**src/rtl/rr_arb_mux_2x1_if.sv**
```systemverilog
// Handshake bundle for the 2:1 round-robin arbiter/mux: two source streams and one output stream.
interface rr_arb_mux_2x1_if #(
  parameter int unsigned WIDTH = 8
);
  logic             a_valid;
  logic [WIDTH-1:0] a_data;
  logic             a_ready;
  logic             b_valid;
  logic [WIDTH-1:0] b_data;
  logic             b_ready;
  logic             x_valid;
  logic [WIDTH-1:0] x_data;
  logic             x_ready;
  logic             sel;

  // Arbiter side: consumes both sources, produces the output stream.
  modport master (
    input  a_valid, a_data, b_valid, b_data, x_ready,
    output a_ready, b_ready, x_valid, x_data, sel
  );

  // Environment side: drives both sources, consumes the output stream.
  modport slave (
    output a_valid, a_data, b_valid, b_data, x_ready,
    input  a_ready, b_ready, x_valid, x_data, sel
  );
endinterface

```
**src/rtl/rr_arb_mux_2x1.sv**
```systemverilog
// Round-robin arbiter steering two valid/ready sources into one registered output stream.
module rr_arb_mux_2x1 #(
  parameter int unsigned WIDTH = 8
) (
  input logic               clk,
  input logic               rst,
  rr_arb_mux_2x1_if.master  bus
);

  typedef enum logic {
    EMPTY = 1'b0,
    FULL  = 1'b1
  } state_t;

  state_t           state_q;
  state_t           state_d;
  logic [WIDTH-1:0] data_q;
  logic             sel_q;
  logic             last_grant_q;
  logic             load_en;
  logic             grant_a;
  logic             grant_b;

  // Output state register; reset drops any held word.
  always_ff @(posedge clk) begin
    if (rst) begin
      state_q <= EMPTY;
    end else begin
      state_q <= state_d;
    end
  end

  // Grant selection and next-state: load when empty or draining; on contention favour the source not granted last.
  always_comb begin
    state_d = state_q;
    grant_a = 1'b0;
    grant_b = 1'b0;
    load_en = (state_q == EMPTY) || bus.x_ready;
    if (load_en && !rst) begin
      grant_a = bus.a_valid && (!bus.b_valid || last_grant_q);
      grant_b = bus.b_valid && (!bus.a_valid || !last_grant_q);
    end
    if (grant_a || grant_b) begin
      state_d = FULL;
    end else if ((state_q == FULL) && bus.x_ready) begin
      state_d = EMPTY;
    end
  end

  // Capture the granted word, its source index and the round-robin pointer.
  always_ff @(posedge clk) begin
    if (rst) begin
      data_q       <= '0;
      sel_q        <= 1'b0;
      last_grant_q <= 1'b1;
    end else if (grant_a || grant_b) begin
      data_q       <= grant_b ? bus.b_data : bus.a_data;
      sel_q        <= grant_b;
      last_grant_q <= grant_b;
    end
  end

  assign bus.a_ready = grant_a;
  assign bus.b_ready = grant_b;
  assign bus.x_valid = (state_q == FULL);
  assign bus.x_data  = data_q;
  assign bus.sel     = sel_q;

endmodule

```
**src/flat_wrapper.sv**
```systemverilog
// flat-port wrapper written by rule: the top's interface ports become plain ports
module rr_arb_mux_2x1_flat 
#(
  parameter int unsigned WIDTH = 8
)
  (clk, rst, bus_a_valid, bus_a_data, bus_b_valid, bus_b_data, bus_x_ready, bus_a_ready, bus_b_ready, bus_x_valid, bus_x_data, bus_sel);
  rr_arb_mux_2x1_if #(.WIDTH(WIDTH)) bus_i ();
  input logic clk;
  input logic rst;
  input wire logic [$bits(bus_i.a_valid)-1:0] bus_a_valid;
  input wire logic [$bits(bus_i.a_data)-1:0] bus_a_data;
  input wire logic [$bits(bus_i.b_valid)-1:0] bus_b_valid;
  input wire logic [$bits(bus_i.b_data)-1:0] bus_b_data;
  input wire logic [$bits(bus_i.x_ready)-1:0] bus_x_ready;
  output wire logic [$bits(bus_i.a_ready)-1:0] bus_a_ready;
  output wire logic [$bits(bus_i.b_ready)-1:0] bus_b_ready;
  output wire logic [$bits(bus_i.x_valid)-1:0] bus_x_valid;
  output wire logic [$bits(bus_i.x_data)-1:0] bus_x_data;
  output wire logic [$bits(bus_i.sel)-1:0] bus_sel;
  assign bus_i.a_valid = bus_a_valid;
  assign bus_i.a_data = bus_a_data;
  assign bus_i.b_valid = bus_b_valid;
  assign bus_i.b_data = bus_b_data;
  assign bus_i.x_ready = bus_x_ready;
  assign bus_a_ready = bus_i.a_ready;
  assign bus_b_ready = bus_i.b_ready;
  assign bus_x_valid = bus_i.x_valid;
  assign bus_x_data = bus_i.x_data;
  assign bus_sel = bus_i.sel;
  rr_arb_mux_2x1 #(.WIDTH(WIDTH)) u_core (.clk(clk), .rst(rst), .bus(bus_i));
endmodule
```
**config.mk**
```make
export PLATFORM = asap7
export DESIGN_NAME = rr_arb_mux_2x1_flat
export DESIGN_NICKNAME = d
export VERILOG_FILES = /design/src/rtl/rr_arb_mux_2x1_if.sv /design/src/rtl/rr_arb_mux_2x1.sv /design/src/flat_wrapper.sv
export SDC_FILE = /design/constraint.sdc
export NUM_CORES = 1
export LEC_CHECK = 0
export BUFFER_PORTS_ARGS = -buffer_cell BUFx4_ASAP7_75t_R
export CORE_ASPECT_RATIO = 1.2
export CORE_MARGIN = 1.2
export CORE_UTILIZATION = 35
export CORNER = TC
export DETAILED_ROUTE_END_ITERATION = 8
export GPL_ROUTABILITY_DRIVEN = 0
export GPL_TIMING_DRIVEN = 0
export PLACE_DENSITY_LB_ADDON = 0.3
export SYNTH_ARGS = -nofsm -noshare
export SYNTH_HDL_FRONTEND = slang
export SYNTH_SLANG_ARGS = --single-unit
```
**constraint.sdc**
```tcl
# times in ps, capacitances in fF
create_clock -name clk -period 270 [get_ports clk]
set_clock_uncertainty 15 [all_clocks]
set_input_delay 13.5 -clock clk [delete_from_list [all_inputs] [get_ports clk]]
set_output_delay 13.5 -clock clk [all_outputs]
set_load 2 [all_outputs]
```
### Yosys cells after proc, flatten, opt, wreduce, memory -nomap -nowiden

Index checks and enable logic that the tools add are counted.

* bitwise gates (word level): 1
* reductions and logical operators: 13
* multiplexer cells: 5

Operator list (number)
* 8-bit two-way mux: 1
* 1-bit logical AND: 4
* 1-bit logical NOT: 4
* 1-bit logical OR: 4
* 1-bit two-way mux: 4
* 2-bit nonzero test: 1
* 1-bit NOT: 1

* word-level logic and storage cells: 23
* bits in registers: 11
* output and inout port bits: 12

### Logic depth before layout (Yosys ltp)

Gate-level depths: netlist of the first run.

* word-level depth: 6
* gate-level depth with buffers: 5

### Worst setup path after synthesis of the first run

No wires, ideal clock.

* path type: register to register
* start point: register u_core.state_q, in the netlist u_core.bus.x_valid
* end point: register u_core.data_q[6], in the netlist u_core.bus.x_data[6]
* period minus slack after synthesis: 223.2 ps
* arrival time: 201.5 ps
* library setup time: 6.8 ps
* path slack: 46.8 ps
* stages on the path, launching flop included: 6
* path through: DFFHQNx1 -> NOR2x2 -> OR3x2 -> BUFx6f -> AO21x1 -> OA211x2

* longest elaborated chain between the ends: 5

Ends and longest elaborated chain
* start: declaration: line rr_arb_mux_2x1.sv:15 `state_t state_q;`
* start signal: assignment: line rr_arb_mux_2x1.sv:29 `state_q <= state_d;`
* 1-bit NOT *: line rr_arb_mux_2x1.sv:38 `load_en = (state_q == EMPTY) || bus.x_ready;`
* 1-bit logical OR *: line rr_arb_mux_2x1.sv:38
* 1-bit logical AND *: line rr_arb_mux_2x1.sv:39 `if (load_en && !rst) begin`
* 1-bit two-way mux: line rr_arb_mux_2x1.sv:39
* 8-bit two-way mux or 1-bit logical OR (tied branches): line rr_arb_mux_2x1.sv:57, rr_arb_mux_2x1.sv:56
* end signal: assignment: line rr_arb_mux_2x1.sv:57 `data_q <= grant_b ? bus.b_data : bus.a_data;`
* end: declaration: line rr_arb_mux_2x1.sv:17 `logic [WIDTH-1:0] data_q;`

Every way passes the cells marked *; elsewhere a longest branch is shown, timed or not.
A chain may end at the register's enable or synchronous reset.

### Worst setup path in the final report of the first run

* start point: register u_core.state_q, in the netlist u_core.bus.x_valid
* end point: output port bus_b_ready

* longest elaborated chain between the ends: 4

Ends and longest elaborated chain
* 1-bit NOT: line rr_arb_mux_2x1.sv:38
* 1-bit logical OR: line rr_arb_mux_2x1.sv:38
* 1-bit logical AND: line rr_arb_mux_2x1.sv:39
* 1-bit two-way mux: line rr_arb_mux_2x1.sv:39
* end: declaration: line flat_wrapper.sv:16 `output wire logic [$bits(bus_i.b_ready)-1:0] bus_b_ready;`

Every way passes these cells.

==> results of run 1 <==
## logic make-up (layout without fill, tap and decap cells)
family,after synthesis,after routing,share of synthesized area (%)
flops,11,11,32.7
simple gates,16,16,15.0
buf+inv,17,55,9.97
compound gates,38,38,42.3
## power groups by stage
stage	Clock [mW]	Combinational, mW	Sequential [mW]
2_1_floorplan	0	0.0278	0.0573
3_3_place_gp	0	0.0454	0.0575
3_5_place_dp	0	0.0454	0.0576
4_1_cts	0.0318	0.0461	0.0557
5_1_grt	0.0334	0.0484	0.0560
6_report	0.0317	0.0457	0.0557
## repair_timing
action,4_1_cts,5_1_grt
resized for setup,0,0
hold buffers,2,0
hold endpoints to repair,2,0
## worst register-to-register path, stage by stage, from the launching register on
cell and delay (ps):
DFFHQNx1 63, NOR2x2 21, OR3x2 48, BUFx6f 30, AO21x1 25, OA211x2 31
## cells in the final DEF (no fill, tap or decap), drive strengths merged
| cell | count |
|---|---|
| OAI21 | 2 |
| OR3 | 1 |
| INV | 12 |
| DFFHQN | 11 |
| OR2 | 3 |
| NAND2 | 8 |
| NOR2 | 4 |
| BUF | 43 |
| OA21 | 10 |
| OAI22 | 1 |
| AOI211 | 1 |
| OA211 | 16 |
| AO21 | 8 |
## final timing paths
check	startpoint	endpoint	slack, ps
worst max-delay path	u_core.bus.x_valid	bus_b_ready	11
worst min-delay path	rst	u_core.bus.sel	7
worst max register to register	u_core.bus.x_valid	u_core.bus.x_data[6]	32
worst min register to register	u_core.bus.sel	u_core.bus.sel	54
## synth_stat cells, drive strengths merged
cell and count:
NAND2 8, INV 12, OA211 16, OAI22 1
BUF 5, OA21 10, AOI211 1, OR2 3
NOR2 4, OR3 1, AO21 8, OAI21 2
DFFHQN 11
## state kept, by name, indices dropped and copies added, names as in the netlist
name / flops
u_core.bus.x_valid: 1
u_core.bus.x_data: 8
u_core.bus.sel: 1
u_core.last_grant_q: 1
## per-stage QoR
| step | cell area, um^2 | total power, mW | std cells | hold slack [ps] |
|---|---|---|---|---|
| 3_5_place_dp | 14.2 | 0.103 | 154 | 38.7 |
| 5_1_grt | 14.7 | 0.138 | 160 | 8.30 |
| 2_1_floorplan | 9.80 | 0.0851 | 82 | 12.0 |
| 6_report | 14.7 | 0.133 | 160 | 7.22 |
| 4_1_cts | 14.7 | 0.134 | 160 | 7.06 |
| 3_3_place_gp | 14.2 | 0.103 | 154 | 38.4 |
## cell type report
class                           instances  area share (%)
Clock buffer                            4            1.99
Timing Repair Buffer                   34            23.3
Buffer                                  5            2.98
Multi-Input combinational cell         54            38.3
Inverter                               12            3.68
Sequential cell                        11            21.9
Tap cell                               40            7.95
## per-layer routing
layer | routed length (um) | up-vias | GRT usage [%]
M2 | 86 | 406 | 10.5
M5 | 17 | 0 | 2.61
M1 | - | 361 | -
M6 | 0 | 0 | 0
M4 | 18 | 18 | 2.29
M7 | 0 | - | 0
M3 | 97 | 37 | 8.79
==> flow_summary.rst, run 1 <==
.. list-table::
   :header-rows: 1

   * - Metric
     - Value
   * - Length of the first detailed-routing pass in iterations
     - 2
   * - Number of filler cells placed in the layout
     - 155
   * - Type of the tightest min-delay check
     - input port to register
   * - Portion of synthesized cell area occupied by the leading cell type
     - 32.7%
   * - Sequential share of the synthesized area
     - 32.7%
   * - Ports
     - 33
   * - Crit path cell chain
     - NOR2x2 -> OR2x2 -> BUFx2 -> NOR2x1 -> BUFx4
   * - Internal power of the cells
     - 0.0952 mW
   * - Post-synthesis cell type count
     - 16
   * - Detailed Route Iter0 Violations
     - 19
   * - Core utilization of the finished layout
     - 57.2%
   * - TritonCTS clock tree
     - done
   * - Die Span X
     - 7.23 um
   * - Relative slew slack
     - 81.0%
   * - Final WL
     - 220 um
   * - Signed area change from the synthesized netlist to the final layout
     - 49.7%
   * - Portion of total power attributed to combinational logic
     - 34.3%
   * - Cell with the biggest individual delay on the critical path
     - DFFHQNx1
   * - Switching share of total power
     - 28.5%
   * - Total global routing track utilization
     - 4.88%
   * - Worst slack, placed
     - 37.7 ps
   * - Family with the most delay on the worst path
     - simple AND/OR/NAND/NOR gates
   * - Share of power burned in the clock network
     - 23.8%
   * - Max-slew violations
     - 0
   * - Cell depth of the worst flop-to-flop path
     - 5
   * - Insertion delay of the later-clocked pin in the worst-skew pair
     - 41 ps
   * - Achievable frequency
     - 3870 MHz
   * - Via-to-Cell Ratio
     - 5.14
   * - Kind of end point of the critical path
     - output port
   * - Net count after synthesis
     - 103
   * - Half-perimeter wire length after placement
     - 174 um
   * - Number of H-tree levels
     - 1
   * - Total vias in the final route
     - 822
   * - Worst Max-Slew Pin Slew
     - 60.7 ps
   * - Starting density of the core
     - 38.2%
   * - Sequential power share
     - 41.9%
   * - Count of cell instances traversed by the critical path
     - 5
   * - Worst Path Buf+Inv
     - 2
   * - Synth area leaders
     - DFFHQNx1 (33%), OA211x2 (19%), OA21x2 (10%)
   * - Hold Path Cell Cnt
     - 4
   * - Wire per inst
     - 1.38 um
   * - Share of layout cells above drive strength 1
     - 62.5%
   * - Total congestion overflow after global routing
     - 0
   * - Number of flip-flops and latches in the synthesized netlist
     - 11
   * - DRC
     - 0
   * - Antenna-violating nets left
     - 0
   * - Setup slack of the critical path after layout
     - 11.3 ps
   * - Final critical delay including setup and external delays
     - 259 ps
   * - Die H
     - 8.20 um
   * - Core area
     - 25.7 um^2
   * - Die footprint
     - 59.2 um^2
   * - Pin count of the biggest net entering global routing
     - 11
   * - Final layout net count
     - 142
   * - Mean post-synth cell area
     - 0.119 um^2
   * - Delay of the slowest cell on the worst path
     - 63 ps
   * - Clock buffer count from CTS
     - 3
   * - Number of standard cells after synthesis
     - 82
   * - Summed instance area of the synthesized netlist
     - 9.80 um^2
   * - Status
     - complete, no violations
   * - Antenna Cells
     - 0
   * - Post CTS Setup Buffer Count
     - 0
   * - Warnings, synthesis
     - 1
   * - Final TNS setup
     - 0 ps
   * - Clock edge transition at the registers on the reported setup and hold paths
     - 23 ps
   * - Sequential cell area
     - 3.21 um^2
   * - RSZ-0062 raised after global routing
     - false
   * - Setup Crit Path Kind
     - register to output port
   * - FP Rows
     - 20
   * - Number of sinks handled by clock tree synthesis
     - 11
   * - Number of global-route vias before repair
     - 868
   * - Max-cap violation count
     - 0
   * - Data required time of the critical path
     - 242 ps
   * - Leak Pwr
     - 12.8 nW
   * - Worst Path Max Fanout
     - 10
   * - Global-route wire length before repair
     - 369 um
   * - Worst Setup Start Kind
     - register
   * - Cell taking the most area after synthesis
     - DFFHQNx1
   * - Final setup fails
     - 0
   * - Area of the multi-input gates
     - 5.61 um^2
   * - Switching power
     - 0.0379 mW
   * - Maximum clock insertion buffer count
     - 2
   * - Period utilisation layout
     - 95.8%
   * - Highest ir drop seen on vdd
     - 3.62 mV
   * - Power per Cell Area
     - 9070 nW/um^2
   * - Final hold violation count
     - 0
   * - Buffers added on ports
     - 32
   * - Arrival time at the worst endpoint
     - 230 ps
   * - CTS Root Buffer Type
     - BUFx2
Power figures use the tool's default switching activity.
==> inputs of run 2 (changes only) <==
- CORE_UTILIZATION: 35 -> 45
- REMOVE_ABC_BUFFERS: default -> 1
==> run 2 against run 1 <==
  * Design area is 0.20% lower
  * Worst hold slack improved by 0.97 ps
  * Power rose by 0.62%
  * Sequential power up 1%
  * Critical endpoint is now bus_a_ready
  * Largest power group unchanged
  * Critical path depth is 1 lower
  * Count of clock-buffer cells in the layout did not move
  * Non-clock buffer count is the same
  * Combinational power barely moved
  * Global-route usage increased by 0.59 points
  * Flip-flop and latch count stayed put
==> flow_summary.rst, run 2 (synthesized netlist as in run 1, its figures left out) <==
.. list-table::
   :header-rows: 1

   * - Metric
     - Value
   * - Final critical delay including setup and external delays
     - 255 ps (-4.15 ps)
   * - Number of sinks handled by clock tree synthesis
     - 11 (unchanged)
   * - Via-to-Cell Ratio
     - 5.70 (+11%)
   * - Wire per inst
     - 1.36 um (-1.2%)
   * - Starting density of the core
     - 47.9% (+9.7 points)
   * - Fin Hold WS
     - 8.19 ps (+0.967 ps)
   * - Core area
     - 20.5 um^2 (-20%)
   * - Slack of the worst reg-to-reg path
     - 34 ps (+2 ps)
   * - Final TNS setup
     - 0 ps (unchanged)
   * - Max-cap violation count
     - 0 (unchanged)
   * - Clock edge transition at the registers on the reported setup and hold paths
     - 22 ps (about the same)
   * - Number of H-tree levels
     - 1 (unchanged)
   * - Max reg flops
     - 8 (unchanged)
   * - RSZ-0062 raised after global routing
     - false
   * - Insertion delay of the later-clocked pin in the worst-skew pair
     - 40 ps (about the same)
   * - Max-slew violations
     - 0 (unchanged)
   * - Number of filler cells placed in the layout
     - 128 (-17%)
   * - Achievable frequency
     - 3930 MHz (+1.6%)
   * - Number of global-route vias before repair
     - 878 (+1.2%)
   * - Clock buffer count from CTS
     - 3 (unchanged)
   * - Total congestion overflow after global routing
     - 0 (unchanged)
   * - Relative slew slack
     - 74.9% (-6.2 points)
   * - Core utilization of the finished layout
     - 71.5% (+14 points)
   * - Total vias in the final route
     - 889 (+8.2%)
   * - Half-perimeter wire length after placement
     - 159 um (-8.6%)
   * - Leak Pwr
     - 13.0 nW (+1.6%)
   * - DRC
     - 0 (unchanged)
   * - Worst slack, placed
     - 29.6 ps (-8.14 ps)
   * - Final layout net count
     - 142 (unchanged)
   * - Ports
     - 33 (unchanged)
   * - Length of the first detailed-routing pass in iterations
     - 2 (unchanged)
   * - Worst Max-Slew Pin Slew
     - 80.5 ps (+19.7 ps)
   * - TritonCTS clock tree
     - done
   * - Start point of the worst min-delay path
     - rst
   * - Leading cell type in the layout, fill and taps excluded
     - BUFx4
   * - Beginning of the worst register-to-register path
     - u_core.bus.x_valid
   * - Number of non-filler instances in the completed layout
     - 156 (-2.5%)
   * - Highest ir drop seen on vdd
     - 4.20 mV (+16%)
   * - Die Span X
     - 6.66 um (-7.9%)
   * - Antenna-violating nets left
     - 0 (unchanged)
   * - Total global routing track utilization
     - 5.47% (+0.59 points)
   * - Status
     - complete, no violations
   * - Maximum clock insertion buffer count
     - 2 (unchanged)
   * - Final hold violation count
     - 0 (unchanged)
   * - Destination of the worst hold path
     - u_core.bus.sel
   * - Period utilisation layout
     - 94.3% (-1.5 points)
   * - Area of placed instances
     - 13.7 um^2 (-3.9%)
   * - Share of layout cells above drive strength 1
     - 62.5% (unchanged)
   * - Kind of end point of the critical path
     - output port
   * - Power Total
     - 0.134 mW (+0.62%)
   * - Type of the tightest min-delay check
     - input port to register
   * - Pin count of the biggest net entering global routing
     - 17 (+6)
   * - Data required time of the critical path
     - 242 ps (about the same)
   * - Cell depth of the worst flop-to-flop path
     - 4 (-1)
   * - Buffers added on ports
     - 32 (unchanged)
   * - Worst Path Max Fanout
     - 12 (+2)
   * - Detailed Route Iter0 Violations
     - 26 (+7)
   * - Placed insts
     - 145 (-5.8%)
   * - Non-Filler Cell Area, Final
     - 14.6 um^2 (-0.20%)
   * - Hold Path Cell Cnt
     - 4 (unchanged)
   * - Global-route wire length before repair
     - 341 um (-7.6%)
   * - Arrival time at the worst endpoint
     - 226 ps (-4 ps)
   * - Antenna Cells
     - 0 (unchanged)
   * - Worst Setup Start Kind
     - register
   * - Final WL
     - 212 um (-3.6%)
   * - Die H
     - 7.51 um (-8.3%)
   * - R2r endpoint
     - u_core.bus.x_data[3]
   * - FP Rows
     - 18 (-10%)
   * - Setup slack of the critical path after layout
     - 15.5 ps (+4.15 ps)
   * - Leading cell types in the layout, fill and taps excluded
     - BUFx4 (32), OA211x2 (16), INVx1 (11), DFFHQNx1 (11), OA21x2 (10)
   * - Power per Cell Area
     - 9150 nW/um^2 (+0.82%)
   * - Setup Crit Path Kind
     - register to output port
   * - Final setup fails
     - 0 (unchanged)
   * - CTS Root Buffer Type
     - BUFx2
   * - Signed area change from the synthesized netlist to the final layout
     - 49.4%
   * - Die footprint
     - 50.0 um^2 (-16%)
==> run 2: area by class of cell <==
| class | instances | area, um^2 | area share (%) |
|---|---|---|---|
| multi-input cells | 54 | 5.70 | 38.9 |
| repair buffers | 39 | 3.85 | 26.3 |
| flip-flops and latches | 11 | 3.21 | 21.9 |
| well taps | 36 | 1.05 | 7.17 |
| inverters | 12 | 0.539 | 3.69 |
| clock buffers | 4 | 0.292 | 1.99 |
==> run 2: what timing repair did <==
action | CTS | global route
hold buffers | 2 | 0
resized for setup | 0 | 1
setup endpoints to repair | 0 | 2
setup buffers | 0 | 5
endpoints found under the hold margin | 2 | 0
==> run 2: worst max-delay path by stage <==
stage                              startpoint              endpoint  slack, ps  cells after the start
final                      u_core.bus.x_valid           bus_a_ready         15                      4
after global routing       u_core.bus.x_valid           bus_a_ready          5                      4
after CTS                 u_core.last_grant_q           bus_b_ready       0.06                      3
after detailed placement  u_core.last_grant_q  u_core.bus.x_data[4]         30                      3
after global placement    u_core.last_grant_q  u_core.bus.x_data[3]         32                      3
after floorplan           u_core.last_grant_q  u_core.bus.x_data[0]         47                      3
==> run 2: worst max-delay path, cell delays in order, from the launching register on <==
cell and delay [ps]:
DFFHQNx1 64, NOR2x2 22, OR2x6 36, AOI211x1 27, BUFx4 36
==> run 2: where the power goes <==
part | leakage [nW] | internal, mW | total (mW) | switching, mW
combinational | 10.2 | 0.0277 | 0.0455 | 0.0178
clock | 0.273 | 0.0150 | 0.0320 | 0.0169
sequential | 2.48 | 0.0530 | 0.0564 | 0.00346
total | 13.0 | 0.0957 | 0.134 | 0.0382
==> run 2: metal layers <==
layer | track usage (%) | wire [um]
M2 | 10.1 | 67
M3 | 9.81 | 95
M4 | 2.70 | 24
M5 | 4.49 | 25
M6 | 0 | 0
M7 | 0 | 0
